`src/rtl/la_ioanalog_seq.sv`:
```
// Core-side sequencer for the analog pad channels: break-before-make switch
// routing, programmable settle delay, and a majority-filtered comparator read.
module la_ioanalog_seq #(
    parameter int N    = 3,
    parameter int CNTW = 8,
    parameter int SELW = $clog2(N)
) (
    input  logic            clk,
    input  logic            nreset,
    input  logic            req,
    input  logic [SELW-1:0] sel,
    input  logic            off,
    input  logic [CNTW-1:0] dead_cycles,
    input  logic [CNTW-1:0] settle_cycles,
    input  logic            cmp,
    output logic [N-1:0]    en,
    output logic            sample,
    output logic            busy,
    output logic            done,
    output logic            result,
    output logic            err
);

    typedef enum logic [2:0] {
        S_IDLE,
        S_BREAK,
        S_SETTLE,
        S_SAMPLE,
        S_DONE
    } state_t;

    localparam logic [CNTW-1:0] CNT_ONE     = CNTW'(1);
    localparam logic [CNTW-1:0] SAMPLE_LAST = CNTW'(4);

    state_t          state, state_next;
    logic [CNTW-1:0] cnt, cnt_next;
    logic [SELW-1:0] sel_q;
    logic [CNTW-1:0] settle_q;
    logic            conn_valid;
    logic [SELW-1:0] conn_idx;
    logic            cmp_meta, cmp_sync;
    logic [1:0]      cap;
    logic            err_q;

    logic accept, go_off, sel_bad, same_ch;
    logic conn_load, conn_clear;

    assign go_off  = (state == S_IDLE) && off;
    assign accept  = (state == S_IDLE) && req && !off;
    assign sel_bad = (int'(sel) >= N);
    assign same_ch = conn_valid && (conn_idx == sel);

    // NOTE: every signal written here gets a default first, so no path leaves
    // a value unassigned and no latch is inferred.
    always_comb begin
        state_next = state;
        cnt_next   = cnt;
        conn_load  = 1'b0;
        conn_clear = go_off;
        case (state)
            S_IDLE: begin
                if (accept) begin
                    if (sel_bad) begin
                        state_next = S_DONE;
                    end else if (same_ch) begin
                        state_next = S_SAMPLE;
                        cnt_next   = SAMPLE_LAST;
                    end else begin
                        state_next = S_BREAK;
                        conn_clear = 1'b1;
                        cnt_next   = (dead_cycles == '0) ? '0 : dead_cycles - CNT_ONE;
                    end
                end
            end
            S_BREAK: begin
                if (cnt == '0) begin
                    conn_load = 1'b1;
                    if (settle_q != '0) begin
                        state_next = S_SETTLE;
                        cnt_next   = settle_q - CNT_ONE;
                    end else begin
                        state_next = S_SAMPLE;
                        cnt_next   = SAMPLE_LAST;
                    end
                end else begin
                    cnt_next = cnt - CNT_ONE;
                end
            end
            S_SETTLE: begin
                if (cnt == '0) begin
                    state_next = S_SAMPLE;
                    cnt_next   = SAMPLE_LAST;
                end else begin
                    cnt_next = cnt - CNT_ONE;
                end
            end
            S_SAMPLE: begin
                if (cnt == '0) begin
                    state_next = S_DONE;
                end else begin
                    cnt_next = cnt - CNT_ONE;
                end
            end
            S_DONE:  state_next = S_IDLE;
            default: state_next = S_IDLE;
        endcase
    end

    // NOTE: sequential state uses non-blocking assignments so every register
    // samples pre-edge values regardless of statement order.
    always_ff @(posedge clk or negedge nreset) begin
        if (!nreset) begin
            state <= S_IDLE;
            cnt   <= '0;
        end else begin
            state <= state_next;
            cnt   <= cnt_next;
        end
    end

    always_ff @(posedge clk or negedge nreset) begin
        if (!nreset) begin
            sel_q      <= '0;
            settle_q   <= '0;
            conn_valid <= 1'b0;
            conn_idx   <= '0;
            cmp_meta   <= 1'b0;
            cmp_sync   <= 1'b0;
            cap        <= '0;
            err_q      <= 1'b0;
            result     <= 1'b0;
        end else begin
            cmp_meta <= cmp;
            cmp_sync <= cmp_meta;
            if (accept) begin
                sel_q    <= sel;
                settle_q <= settle_cycles;
                err_q    <= sel_bad;
            end
            if (conn_clear) begin
                conn_valid <= 1'b0;
            end else if (conn_load) begin
                conn_valid <= 1'b1;
                conn_idx   <= sel_q;
            end
            // Captures land in SAMPLE cycles 3 and 4; cycle 5 uses the live bit.
            if (state == S_SAMPLE && (cnt == CNTW'(2) || cnt == CNT_ONE))
                cap <= {cap[0], cmp_sync};
            if (state == S_SAMPLE && cnt == '0)
                result <= (cap[1] & cap[0]) | (cap[1] & cmp_sync) | (cap[0] & cmp_sync);
        end
    end

    assign en     = conn_valid ? (N'(1) << conn_idx) : '0;
    assign sample = (state == S_SAMPLE);
    assign busy   = (state != S_IDLE);
    assign done   = (state == S_DONE);
    assign err    = done & err_q;

endmodule
```
`config.mk`:
```
export PLATFORM = ihp-sg13g2
export DESIGN_NAME = la_ioanalog_seq
export DESIGN_NICKNAME = d
export VERILOG_FILES = /design/src/rtl/la_ioanalog_seq.sv
export SDC_FILE = /design/constraint.sdc
export NUM_CORES = 1
export LEC_CHECK = 0
export ABC_AREA = 1
export BUFFER_PORTS_ARGS = -buffer_cell sg13g2_buf_2
export CAP_MARGIN = 0
export CORE_MARGIN = 20
export CORE_UTILIZATION = 47
export CTS_CLUSTER_SIZE = 6
export DETAILED_ROUTE_END_ITERATION = 8
export PLACE_DENSITY = 0.73
export SYNTH_ARGS = -nofsm -noshare
export SYNTH_HDL_FRONTEND = slang
export SYNTH_SLANG_ARGS = --single-unit
export TNS_END_PERCENT = 10
```
`constraint.sdc`:
```
create_clock -name clk -period 1.1 [get_ports clk]
set_clock_uncertainty 0.1 [all_clocks]
set_input_delay 0.055 -clock clk [delete_from_list [all_inputs] [get_ports clk]]
set_output_delay 0.055 -clock clk [all_outputs]
set_load 0.01 [all_outputs]
```
==> flow_metrics.py, run 1 <==
metrics = {
    "drt": {
        "wl_metal4_um": 129,
        "highest_layer": "Metal4",
        "viasPerCell": 5.014,
        "antenna_left": 0,
        "drt_iter0_markers": 53,
        "wirelength_metal2_um": 3790,
        "totalWireLength_um": 6680,
        "drc": 0,
        "wl_metal3_um": 2761,
        "route.vias.total": 1855,
        "dr.pass1.iters": 5,
        "wl_per_cell_um": 18.05,
    },
    "logic_synthesis": {
        "synth_area_leader_cell": "dfrbpq_1",
        "synthCells": 245,
        "synth_common_cells": "nor2_1 (50), nand2_1 (32), inv_1 (31)",
        "yosysUniqueCellTypes": 24,
        "ys_warn_count": 1,
        "synth-simple-area-share_pct": 34.02,
        "yosys.cell_count.top_type": "nor2_1",
        "synthMuxAreaShare_pct": 1.106,
        "synth.area.top_cells": "dfrbpq_1 (45%), nor2_1 (11%), nand2_1 (7.1%)",
        "syn_nets": 268,
        "ys_seq_area_share_pct": 44.80,
        "synth_area_um2": 3280,
        "synth_compound_area_share_pct": 8.847,
        "synth_area_per_cell_um2": 13.39,
        "yosys_most_used_dff": "dfrbpq_1",
        "synth_top_area_share_pct": 44.80,
        "synth-seq-cells": 30,
        "synth_comb_area_leader": "simple AND/OR/NAND/NOR gates",
        "synth_xor_area_share_pct": 4.867,
    },
    "die": {
        "die_h_um": 123.5,
        "die_area_um2": 15260,
        "die_width_um": 123.5,
        "core_area_um2": 6592,
        "rows": 21,
        "nWellTaps": 0,
        "ios": 31,
        "start_util_pct": 49.77,
    },
    "grt": {
        "grt_pass1_vias": 1894,
        "overflow": 0,
        "grtUsageTotal_pct": 6.354,
        "grt_pass1_wl_um": 10920,
        "antenna_found_initial": 0,
        "grt_start_max_net_pins": 9,
    },
    "status": {
        "status": "finished, violations left",
        "violations": "negative setup slack",
    },
    "layout": {
        "nets": 388,
        "drive_gt1_share_pct": 24.05,
        "antenna_cells": 0,
        "syn_to_final_growth_pct": 39.05,
    },
    "placement": {
        "port_buffers": 30,
        "gp_congestion": 0.5069,
        "dp_hpwl_um": 5118,
    },
    "hold_path": {
        "hp-class": "in2reg",
        "hp-start": "dead_cycles[5]",
        "hold_path_depth": 5,
        "min_to": "cnt[5]",
    },
    "sta": {
        "max_freq_mhz": 837.6,
        "hold_violations": 0,
        "worst_slack_ns": -0.09392,
        "period_share_pct": 108.5,
        "min_period_ns": 1.194,
        "setup_tns_ns": -0.6466,
        "rsz0062_at_grt": "true",
        "slew_headroom_pct": 89.84,
        "tightestPinTransition_ns": 0.2546,
        "finalSetupViolCount": 10,
        "drv_fanout": 0,
        "slew_viol_final": 0,
    },
    "critical_path": {
        "required_ns": 1.12,
        "cpLargestDelayFamily": "simple AND/OR/NAND/NOR gates",
        "cp_cell_sequence": "nor2_2 > nand3_1 > nor2_2 > nor2_2 > nor2_2 > nor2_1 > nor2_1 > nand2_1 > nor2_1 > nor2_1",
        "critPathMaxStageDelay_ns": 0.19,
        "start_kind": "flop",
        "reg2reg_from": "cnt[4]",
        "cp_data_arrival_time_ns": 1.22,
        "reg2reg_to": "cnt[1]",
        "worst_path_max_delay_cell": "dfrbpq_2",
        "cp-end-kind": "flop",
        "reg2reg_depth": 10,
        "worstSetupPathType": "reg2reg",
        "r2r_slack_ns": -0.09,
        "crit_buf_inv": 0,
        "path_max_fanout": 6,
    },
    "power": {
        "seqPwrFrac_pct": 46.1,
        "total_power_w": 0.005068,
        "power.density_nw_per_um2": 1111,
        "p_leak_nw": 154.1,
        "swShare_pct": 31.92,
        "peakVddDrop_v": 0.01042,
        "comb_power_share_pct": 41.2,
        "intPower_w": 0.003450,
        "clockPowerShare_pct": 12.7,
        "p_switching_w": 0.001618,
    },
    "clock_tree": {
        "cts_buffer_depth": 2,
        "clk_pin_slew_ns": 0.05,
        "cts_made_buffers": 9,
        "clk_latency_ns": 0.23,
        "cts_tree": "done",
        "clock-sinks": 30,
        "cts_htree_levels": 3,
        "cts_root_buffer": "buf_4",
    },
    "job": {
        "cap_violations": 0,
    },
}
-- metal layers --
metal | global-route usage (%) | vias up
Metal5 | 0 | -
Metal4 | 0 | 0
Metal3 | 9.701 | 29
Metal2 | 16.55 | 770
Metal1 | - | 1056
-- kinds of logic after synthesis --
| family | count (synthesis) |
|---|---|
| XOR/XNOR | 11 |
| AO/OA/AOI/OAI | 31 |
| AND/OR/NAND/NOR | 135 |
| multiplexers | 2 |
| buffers and inverters | 36 |
| flip-flops | 30 |
-- worst reg2reg max path: stages, from the launching register on --
cell and delay, ns:
dfrbpq_2 0.19, nor2_2 0.06, nand3_1 0.12, nor2_2 0.12, nor2_2 0.06, nor2_2 0.14
nor2_1 0.07, nor2_1 0.06, nand2_1 0.06, nor2_1 0.07, nor2_1 0.04
-- stage by stage --
| stage | util, % | setup WS, ns | instance area (um2) | cells | hold slack (ns) |
|---|---|---|---|---|---|
| finish | 69.20 | -0.09392 | 4561 | 370 | 0.02525 |
| global route | 69.20 | -0.1996 | 4561 | 370 | 0.02507 |
| CTS | 68.07 | -0.1193 | 4487 | 371 | 0.01631 |
| detailed placement | 61.00 | -0.1120 | 4021 | 338 | 0.04661 |
| global placement | 61.00 | -0.08038 | 4021 | 338 | 0.04681 |
| floorplan | - | -0.03936 | 3284 | 245 | -0.01277 |
-- worst max path at each step --
stage | from | to | slack [ns] | cells after the start
after global placement | cnt[4] | cnt[3] | -0.08 | 10
after CTS | cnt[4] | cnt[3] | -0.12 | 10
after global routing | cnt[4] | cnt[5] | -0.20 | 10
after detailed placement | cnt[4] | cnt[3] | -0.11 | 10
final | cnt[4] | cnt[1] | -0.09 | 10
after floorplan | settle_q[1] | cnt[0] | -0.04 | 8
-- power groups by stage --
stage | combinational [W] | clock [W] | sequential (W)
floorplan | 0.00117 | 0 | 0.00232
global placement | 0.00187 | 0 | 0.00231
detailed placement | 0.00193 | 0 | 0.00232
CTS | 0.00202 | 0.000654 | 0.00231
global route | 0.00234 | 0.000705 | 0.00237
finish | 0.00209 | 0.000644 | 0.00234
-- repair_timing --
| action | in CTS | in global routing |
|---|---|---|
| hold buffers | 15 | 1 |
| resized for setup | 9 | 22 |
| setup endpoints to repair | 24 | 31 |
| pin swaps | 7 | 9 |
| setup buffers | 2 | 1 |
| endpoints found under the hold margin | 15 | 1 |
-- cell type report --
cell class              count  area [um2]
flip-flops and latches     30        1481
clock inverters             2       10.89
inverters                  34       205.0
repair buffers            111        1027
multi-input cells         179        1671
clock buffers              14       166.9
fillers                   336        2030
-- flip-flops by register name (all words and copies together), names as in the netlist --
name / count
result: 1
cmp_sync: 1
cmp_meta: 1
state: 3
conn_idx: 2
err_q: 1
settle_q: 8
conn_valid: 1
sel_q: 2
cnt: 8
cap: 2
-- placed cells by master (no fill, tap or decap), drive strengths merged --
cell / instances
xnor2: 8
xor2: 3
a22oi: 2
nor2b: 8
a21oi: 19
nor3: 12
a221oi: 1
dlygate4sd3: 16
mux2: 2
nand2b: 4
nand3: 15
nor2: 57
o21ai: 9
dfrbpq: 30
buf: 109
nand2: 34
nand4: 3
and2: 1
inv: 36
and3: 1
(Power assumes the default switching activity.)
==> run 2, diff against run 1 <==
CTS_CLUSTER_SIZE = unset   (was 6)
PLACE_DENSITY = 0.72   (was 0.73)
==> run 2 against run 1 <==
Against the previous run:
- cell count shrank 2.2%
- hold slack lost 0.021 ns
- flip-flop and latch count is the same
- count of clock-buffer cells in the layout shrank 1
- non-clock buffer count shrank 7
- power shrank 1.8%
- wire length shrank 4.4%
- critical path depth is the same
- setup slack gained 0.053 ns
- the run still ends with negative setup slack unresolved
- core utilization shrank 1.0 points
- final area shrank 1.5%
- first-iteration DRC count shrank 5.7%
==> flow_metrics.py, run 2 (synthesis results as in run 1) <==
metrics = {
    "power": {
        "p_leak_nw": 157.6,
        "peakVddDrop_v": 0.006768,
        "power.density_nw_per_um2": 1107,
    },
    "layout": {
        "syn_to_final_growth_pct": 37.00,
        "final_cell_count_no_fill": 362,
        "drive_gt1_share_pct": 22.65,
        "final_common_cell": "buf_1",
        "fill_cells": 346,
        "antenna_cells": 0,
        "nets": 381,
        "final_area_um2": 4494,
        "top_regs": "cnt: 8 flops, settle_q: 8 flops, state: 3 flops",
        "mostFrequentLayoutCells": "buf_1 (53), nor2_1 (47), buf_2 (37)",
    },
    "status": {
        "status": "finished, violations left",
        "violations": "negative setup slack",
    },
    "placement": {
        "port_buffers": 30,
        "dp_hpwl_um": 4934,
        "gp_congestion": 0.5090,
        "dp.cells": 332,
        "postPlaceCellArea_um2": 3999,
    },
    "die": {
        "die_width_um": 123.5,
        "rows": 21,
        "die_area_um2": 15260,
        "nWellTaps": 0,
        "core_area_um2": 6592,
        "die_h_um": 123.5,
        "ios": 31,
        "start_util_pct": 49.77,
    },
    "drt": {
        "wl_per_cell_um": 17.64,
        "wl_metal3_um": 2744,
        "antenna_left": 0,
        "dr.pass1.iters": 4,
        "drc": 0,
        "viasPerCell": 5.047,
        "wl_metal4_um": 112,
        "wirelength_metal2_um": 3527,
        "drt_iter0_markers": 50,
        "route.vias.total": 1827,
        "totalWireLength_um": 6384,
        "highest_layer": "Metal4",
    },
    "grt": {
        "grtUsageTotal_pct": 6.090,
        "grt_pass1_wl_um": 10480,
        "grt_start_max_net_pins": 9,
        "overflow": 0,
        "antenna_found_initial": 0,
        "grt_pass1_vias": 1846,
    },
    "clock_tree": {
        "cts_tree": "done",
        "clk_latency_ns": 0.22,
        "cts_made_buffers": 9,
        "clock-sinks": 30,
        "cts_buffer_depth": 2,
        "cts_htree_levels": 3,
        "cts_root_buffer": "buf_4",
        "clk_pin_slew_ns": 0.04,
    },
    "sta": {
        "tightestPinTransition_ns": 0.2279,
        "hold_violations": 0,
        "period_share_pct": 103.8,
        "worst_slack_ns": -0.04127,
        "min_period_ns": 1.141,
        "max_freq_mhz": 876.2,
        "slew_headroom_pct": 90.91,
        "rsz0062_at_grt": "true",
        "hold_ws_ns": 0.003894,
        "finalSetupViolCount": 9,
        "drv_fanout": 0,
        "slew_viol_final": 0,
    },
    "critical_path": {
        "start_kind": "flop",
        "cp_data_arrival_time_ns": 1.15,
        "path_max_fanout": 8,
        "required_ns": 1.11,
        "cp-end-kind": "flop",
        "worstSetupPathType": "reg2reg",
    },
    "hold_path": {
        "hp-class": "in2reg",
    },
    "job": {
        "cap_violations": 0,
    },
}
[run 2: final timing paths]
path | end | startpoint | cells after the start | slack, ns
setup / recovery | cnt[2] | state[1] | 10 | -0.04
hold / removal | err_q | off | 4 | 0.004
setup reg to reg | cnt[2] | state[1] | 10 | -0.04
hold reg to reg | cmp_sync | cmp_meta | 0 | 0.09
max in group asynchronous | cap[1] | nreset | 3 | 0.25
min in group asynchronous | sel_q[1] | nreset | 2 | 0.35
[run 2: per-stage QoR]
step,TNS (ns),utilization [%],setup slack (ns),power (W)
2_1_floorplan,-0.2639,-,-0.03936,0.003490
3_3_place_gp,-0.8110,60.67,-0.07793,0.004179
3_5_place_dp,-1.304,60.67,-0.09303,0.004210
4_1_cts,-0.3630,67.74,-0.06124,0.004930
5_1_grt,-1.576,68.18,-0.1489,0.005322
6_report,-0.2450,68.18,-0.04127,0.004975
[run 2: worst max-delay path, cell delays in order, from the launching register on]
cell      delay [ns]
dfrbpq_2        0.21
inv_1           0.05
nor2_1          0.09
nand2_2         0.10
nor3_2          0.14
nor2_2          0.08
inv_4           0.05
buf_2           0.08
nor2_1          0.04
nand2_1         0.04
o21ai_1         0.04
[run 2: cell type report]
class,count,area [um2],area share (%)
clock inverters,2,10.89,0.2422
inverters,34,205.0,4.562
clock buffers,13,159.7,3.553
repair buffers,104,979.8,21.80
flip-flops and latches,30,1479,32.90
multi-input cells,179,1660,36.94
[run 2: per-layer routing]
layer | vias up | GRT usage [%]
Metal1 | 1041 | -
Metal2 | 753 | 15.88
Metal3 | 33 | 9.287
Metal4 | 0 | 0
Metal5 | - | 0
[run 2: power breakdown]
group,internal (W),total (W),switching [W]
sequential,0.00215,0.00233,0.000186
combinational,0.000909,0.00203,0.00112
clock,0.000345,0.000614,0.000269
total,0.00340,0.00498,0.00157
[run 2: what timing repair did]
| action | CTS | global route |
|---|---|---|
| setup buffers | 0 | 0 |
| setup endpoints to repair | 26 | 30 |
| endpoints found under the hold margin | 18 | 0 |
| pin swaps | 8 | 6 |
| gates resized for setup | 13 | 9 |
| hold buffers | 15 | 0 |
==> run 3, diff against run 2 <==
CORE_UTILIZATION = 50   (was 47)
PLACE_DENSITY = 0.76   (was 0.72)
==> run 3 against run 2 <==
Against the previous run:
- the run still ends with negative setup slack unresolved
- hold slack improved by 0.013 ns
- maximum frequency down 10%
- count of clock-buffer cells in the layout increased by 1
- cell count is 3.6% higher
- flip-flop and latch count unchanged
- clock power grew 3.4%
- die area down 4.1%
- final area grew 3.0%
- sequential power hardly changed
- critical endpoint is now cnt[5]
==> flow_metrics.py, run 3 (synthesis results as in run 1) <==
metrics = {
    "status": {
        "status": "finished, violations left",
        "violations": "negative setup slack",
    },
    "layout": {
        "mostFrequentLayoutCells": "buf_1 (65), nor2_1 (39), buf_2 (39)",
        "antenna_cells": 0,
        "drive_gt1_share_pct": 25.87,
        "top_regs": "cnt: 8 flops, settle_q: 8 flops, state: 3 flops",
        "final_common_cell": "buf_1",
        "nets": 393,
        "final_area_um2": 4629,
        "syn_to_final_growth_pct": 41.10,
    },
    "grt": {
        "overflow": 0,
        "antenna_found_initial": 0,
        "grt_pass1_vias": 1925,
        "grt_start_max_net_pins": 9,
        "grtUsageTotal_pct": 7.092,
        "grt_pass1_wl_um": 11220,
    },
    "sta": {
        "tightestPinTransition_ns": 0.2325,
        "rsz0062_at_grt": "true",
        "min_period_ns": 1.274,
        "hold_violations": 0,
        "slew_viol_final": 0,
        "slew_headroom_pct": 90.73,
        "finalSetupViolCount": 12,
        "period_share_pct": 115.8,
        "drv_fanout": 0,
        "worst_slack_ns": -0.1736,
        "max_freq_mhz": 785.2,
    },
    "drt": {
        "drt_iter0_markers": 75,
        "dr.pass1.iters": 4,
        "wl_per_cell_um": 19.17,
        "drc": 0,
        "route.vias.total": 1974,
        "totalWireLength_um": 7187,
        "viasPerCell": 5.264,
        "antenna_left": 0,
    },
    "die": {
        "rows": 20,
        "start_util_pct": 53.81,
        "nWellTaps": 0,
        "core_area_um2": 6096,
        "die_area_um2": 14640,
        "ios": 31,
        "die_width_um": 121,
        "die_h_um": 121,
    },
    "clock_tree": {
        "clock-sinks": 30,
        "clk_latency_ns": 0.22,
        "cts_htree_levels": 3,
        "clk_pin_slew_ns": 0.04,
        "cts_tree": "done",
        "cts_buffer_depth": 2,
        "cts_root_buffer": "buf_4",
        "cts_made_buffers": 9,
    },
    "placement": {
        "port_buffers": 30,
        "gp_congestion": 0.4833,
        "dp_hpwl_um": 5116,
        "postPlaceCellArea_um2": 4057,
        "dp_slack_ns": -0.1098,
    },
    "power": {
        "swShare_pct": 32.76,
        "comb_power_share_pct": 42.8,
        "p_switching_w": 0.001704,
        "peakVddDrop_v": 0.01146,
        "p_leak_nw": 123.7,
        "power.density_nw_per_um2": 1124,
        "clockPowerShare_pct": 12.2,
        "seqPwrFrac_pct": 45.0,
        "intPower_w": 0.003497,
    },
    "critical_path": {
        "path_max_fanout": 6,
        "required_ns": 1.10,
        "worstSetupPathType": "reg2reg",
        "start_kind": "flop",
        "cp-end-kind": "flop",
        "reg2reg_depth": 11,
        "cp_data_arrival_time_ns": 1.27,
    },
    "hold_path": {
        "hp-class": "in2reg",
        "hold_path_depth": 4,
    },
    "job": {
        "cap_violations": 0,
    },
}
[run 3: changes by cell type in the layout (fill, tap and decap cells not counted), sizes merged]
cell / delta
buf: +15
dlygate4sd3: -2
[run 3: worst paths after layout]
kind / end / slack (ns) / startpoint
hold / removal: sel_q[0] / 0.02 / sel[0]
setup reg to reg: cnt[5] / -0.17 / cnt[3]
max in group asynchronous: state[1] / 0.25 / nreset
hold reg to reg: cmp_sync / 0.10 / cmp_meta
setup / recovery: cnt[5] / -0.17 / cnt[3]
min in group asynchronous: cnt[3] / 0.34 / nreset
[run 3: stage by stage]
stage,TNS (ns),std cells,hold slack [ns],total power (W),util (%)
floorplan,-0.2639,245,-0.01277,0.003490,-
global placement,-1.098,338,0.04622,0.004180,66.55
detailed placement,-1.328,338,0.04663,0.004222,66.55
CTS,-1.110,368,0.001531,0.004952,73.57
global route,-2.424,375,0.01475,0.005543,75.92
finish,-1.025,375,0.01652,0.005202,75.92
[run 3: cell type report]
class | count | area (um2)
multi-input combinational | 179 | 1698
sequential | 30 | 1481
fill | 276 | 1468
timing repair buffer | 116 | 1069
inverter | 34 | 203.2
clock buffer | 14 | 166.9
clock inverter | 2 | 10.89
[run 3: repair_timing]
action / in CTS / in global routing
resized for setup: 8 / 28
hold buffers: 13 / 0
endpoints found under the setup margin: 25 / 31
pin swaps: 8 / 16
hold endpoints to repair: 16 / 0
setup buffers: 1 / 7
[run 3: power groups by stage]
stage	combinational (W)	sequential (W)	clock, W
after floorplan	0.00117	0.00232	0
after global placement	0.00187	0.00231	0
after detailed placement	0.00190	0.00233	0
after CTS	0.00199	0.00231	0.000649
after global routing	0.00247	0.00237	0.000695
final	0.00223	0.00234	0.000635
[run 3: routing by layer]
metal   global-route usage, %  routed length [um]  vias up
Metal2                  19.48                3819      834
Metal5                      0                  58        -
Metal4                      0                 485        4
Metal3                  10.08                2824       71
Metal1                      -                   -     1065
[run 3: worst max-delay path, stage by stage (launching register included)]
cell      delay (ns)
dfrbpq_1        0.18
nor2_1          0.12
nand2_2         0.10
nor2_2          0.11
nor2_2          0.06
nor2_2          0.12
buf_1           0.11
nor2_2          0.03
nor2_2          0.06
nand2_1         0.05
nor2_1          0.06
nor2_1          0.05
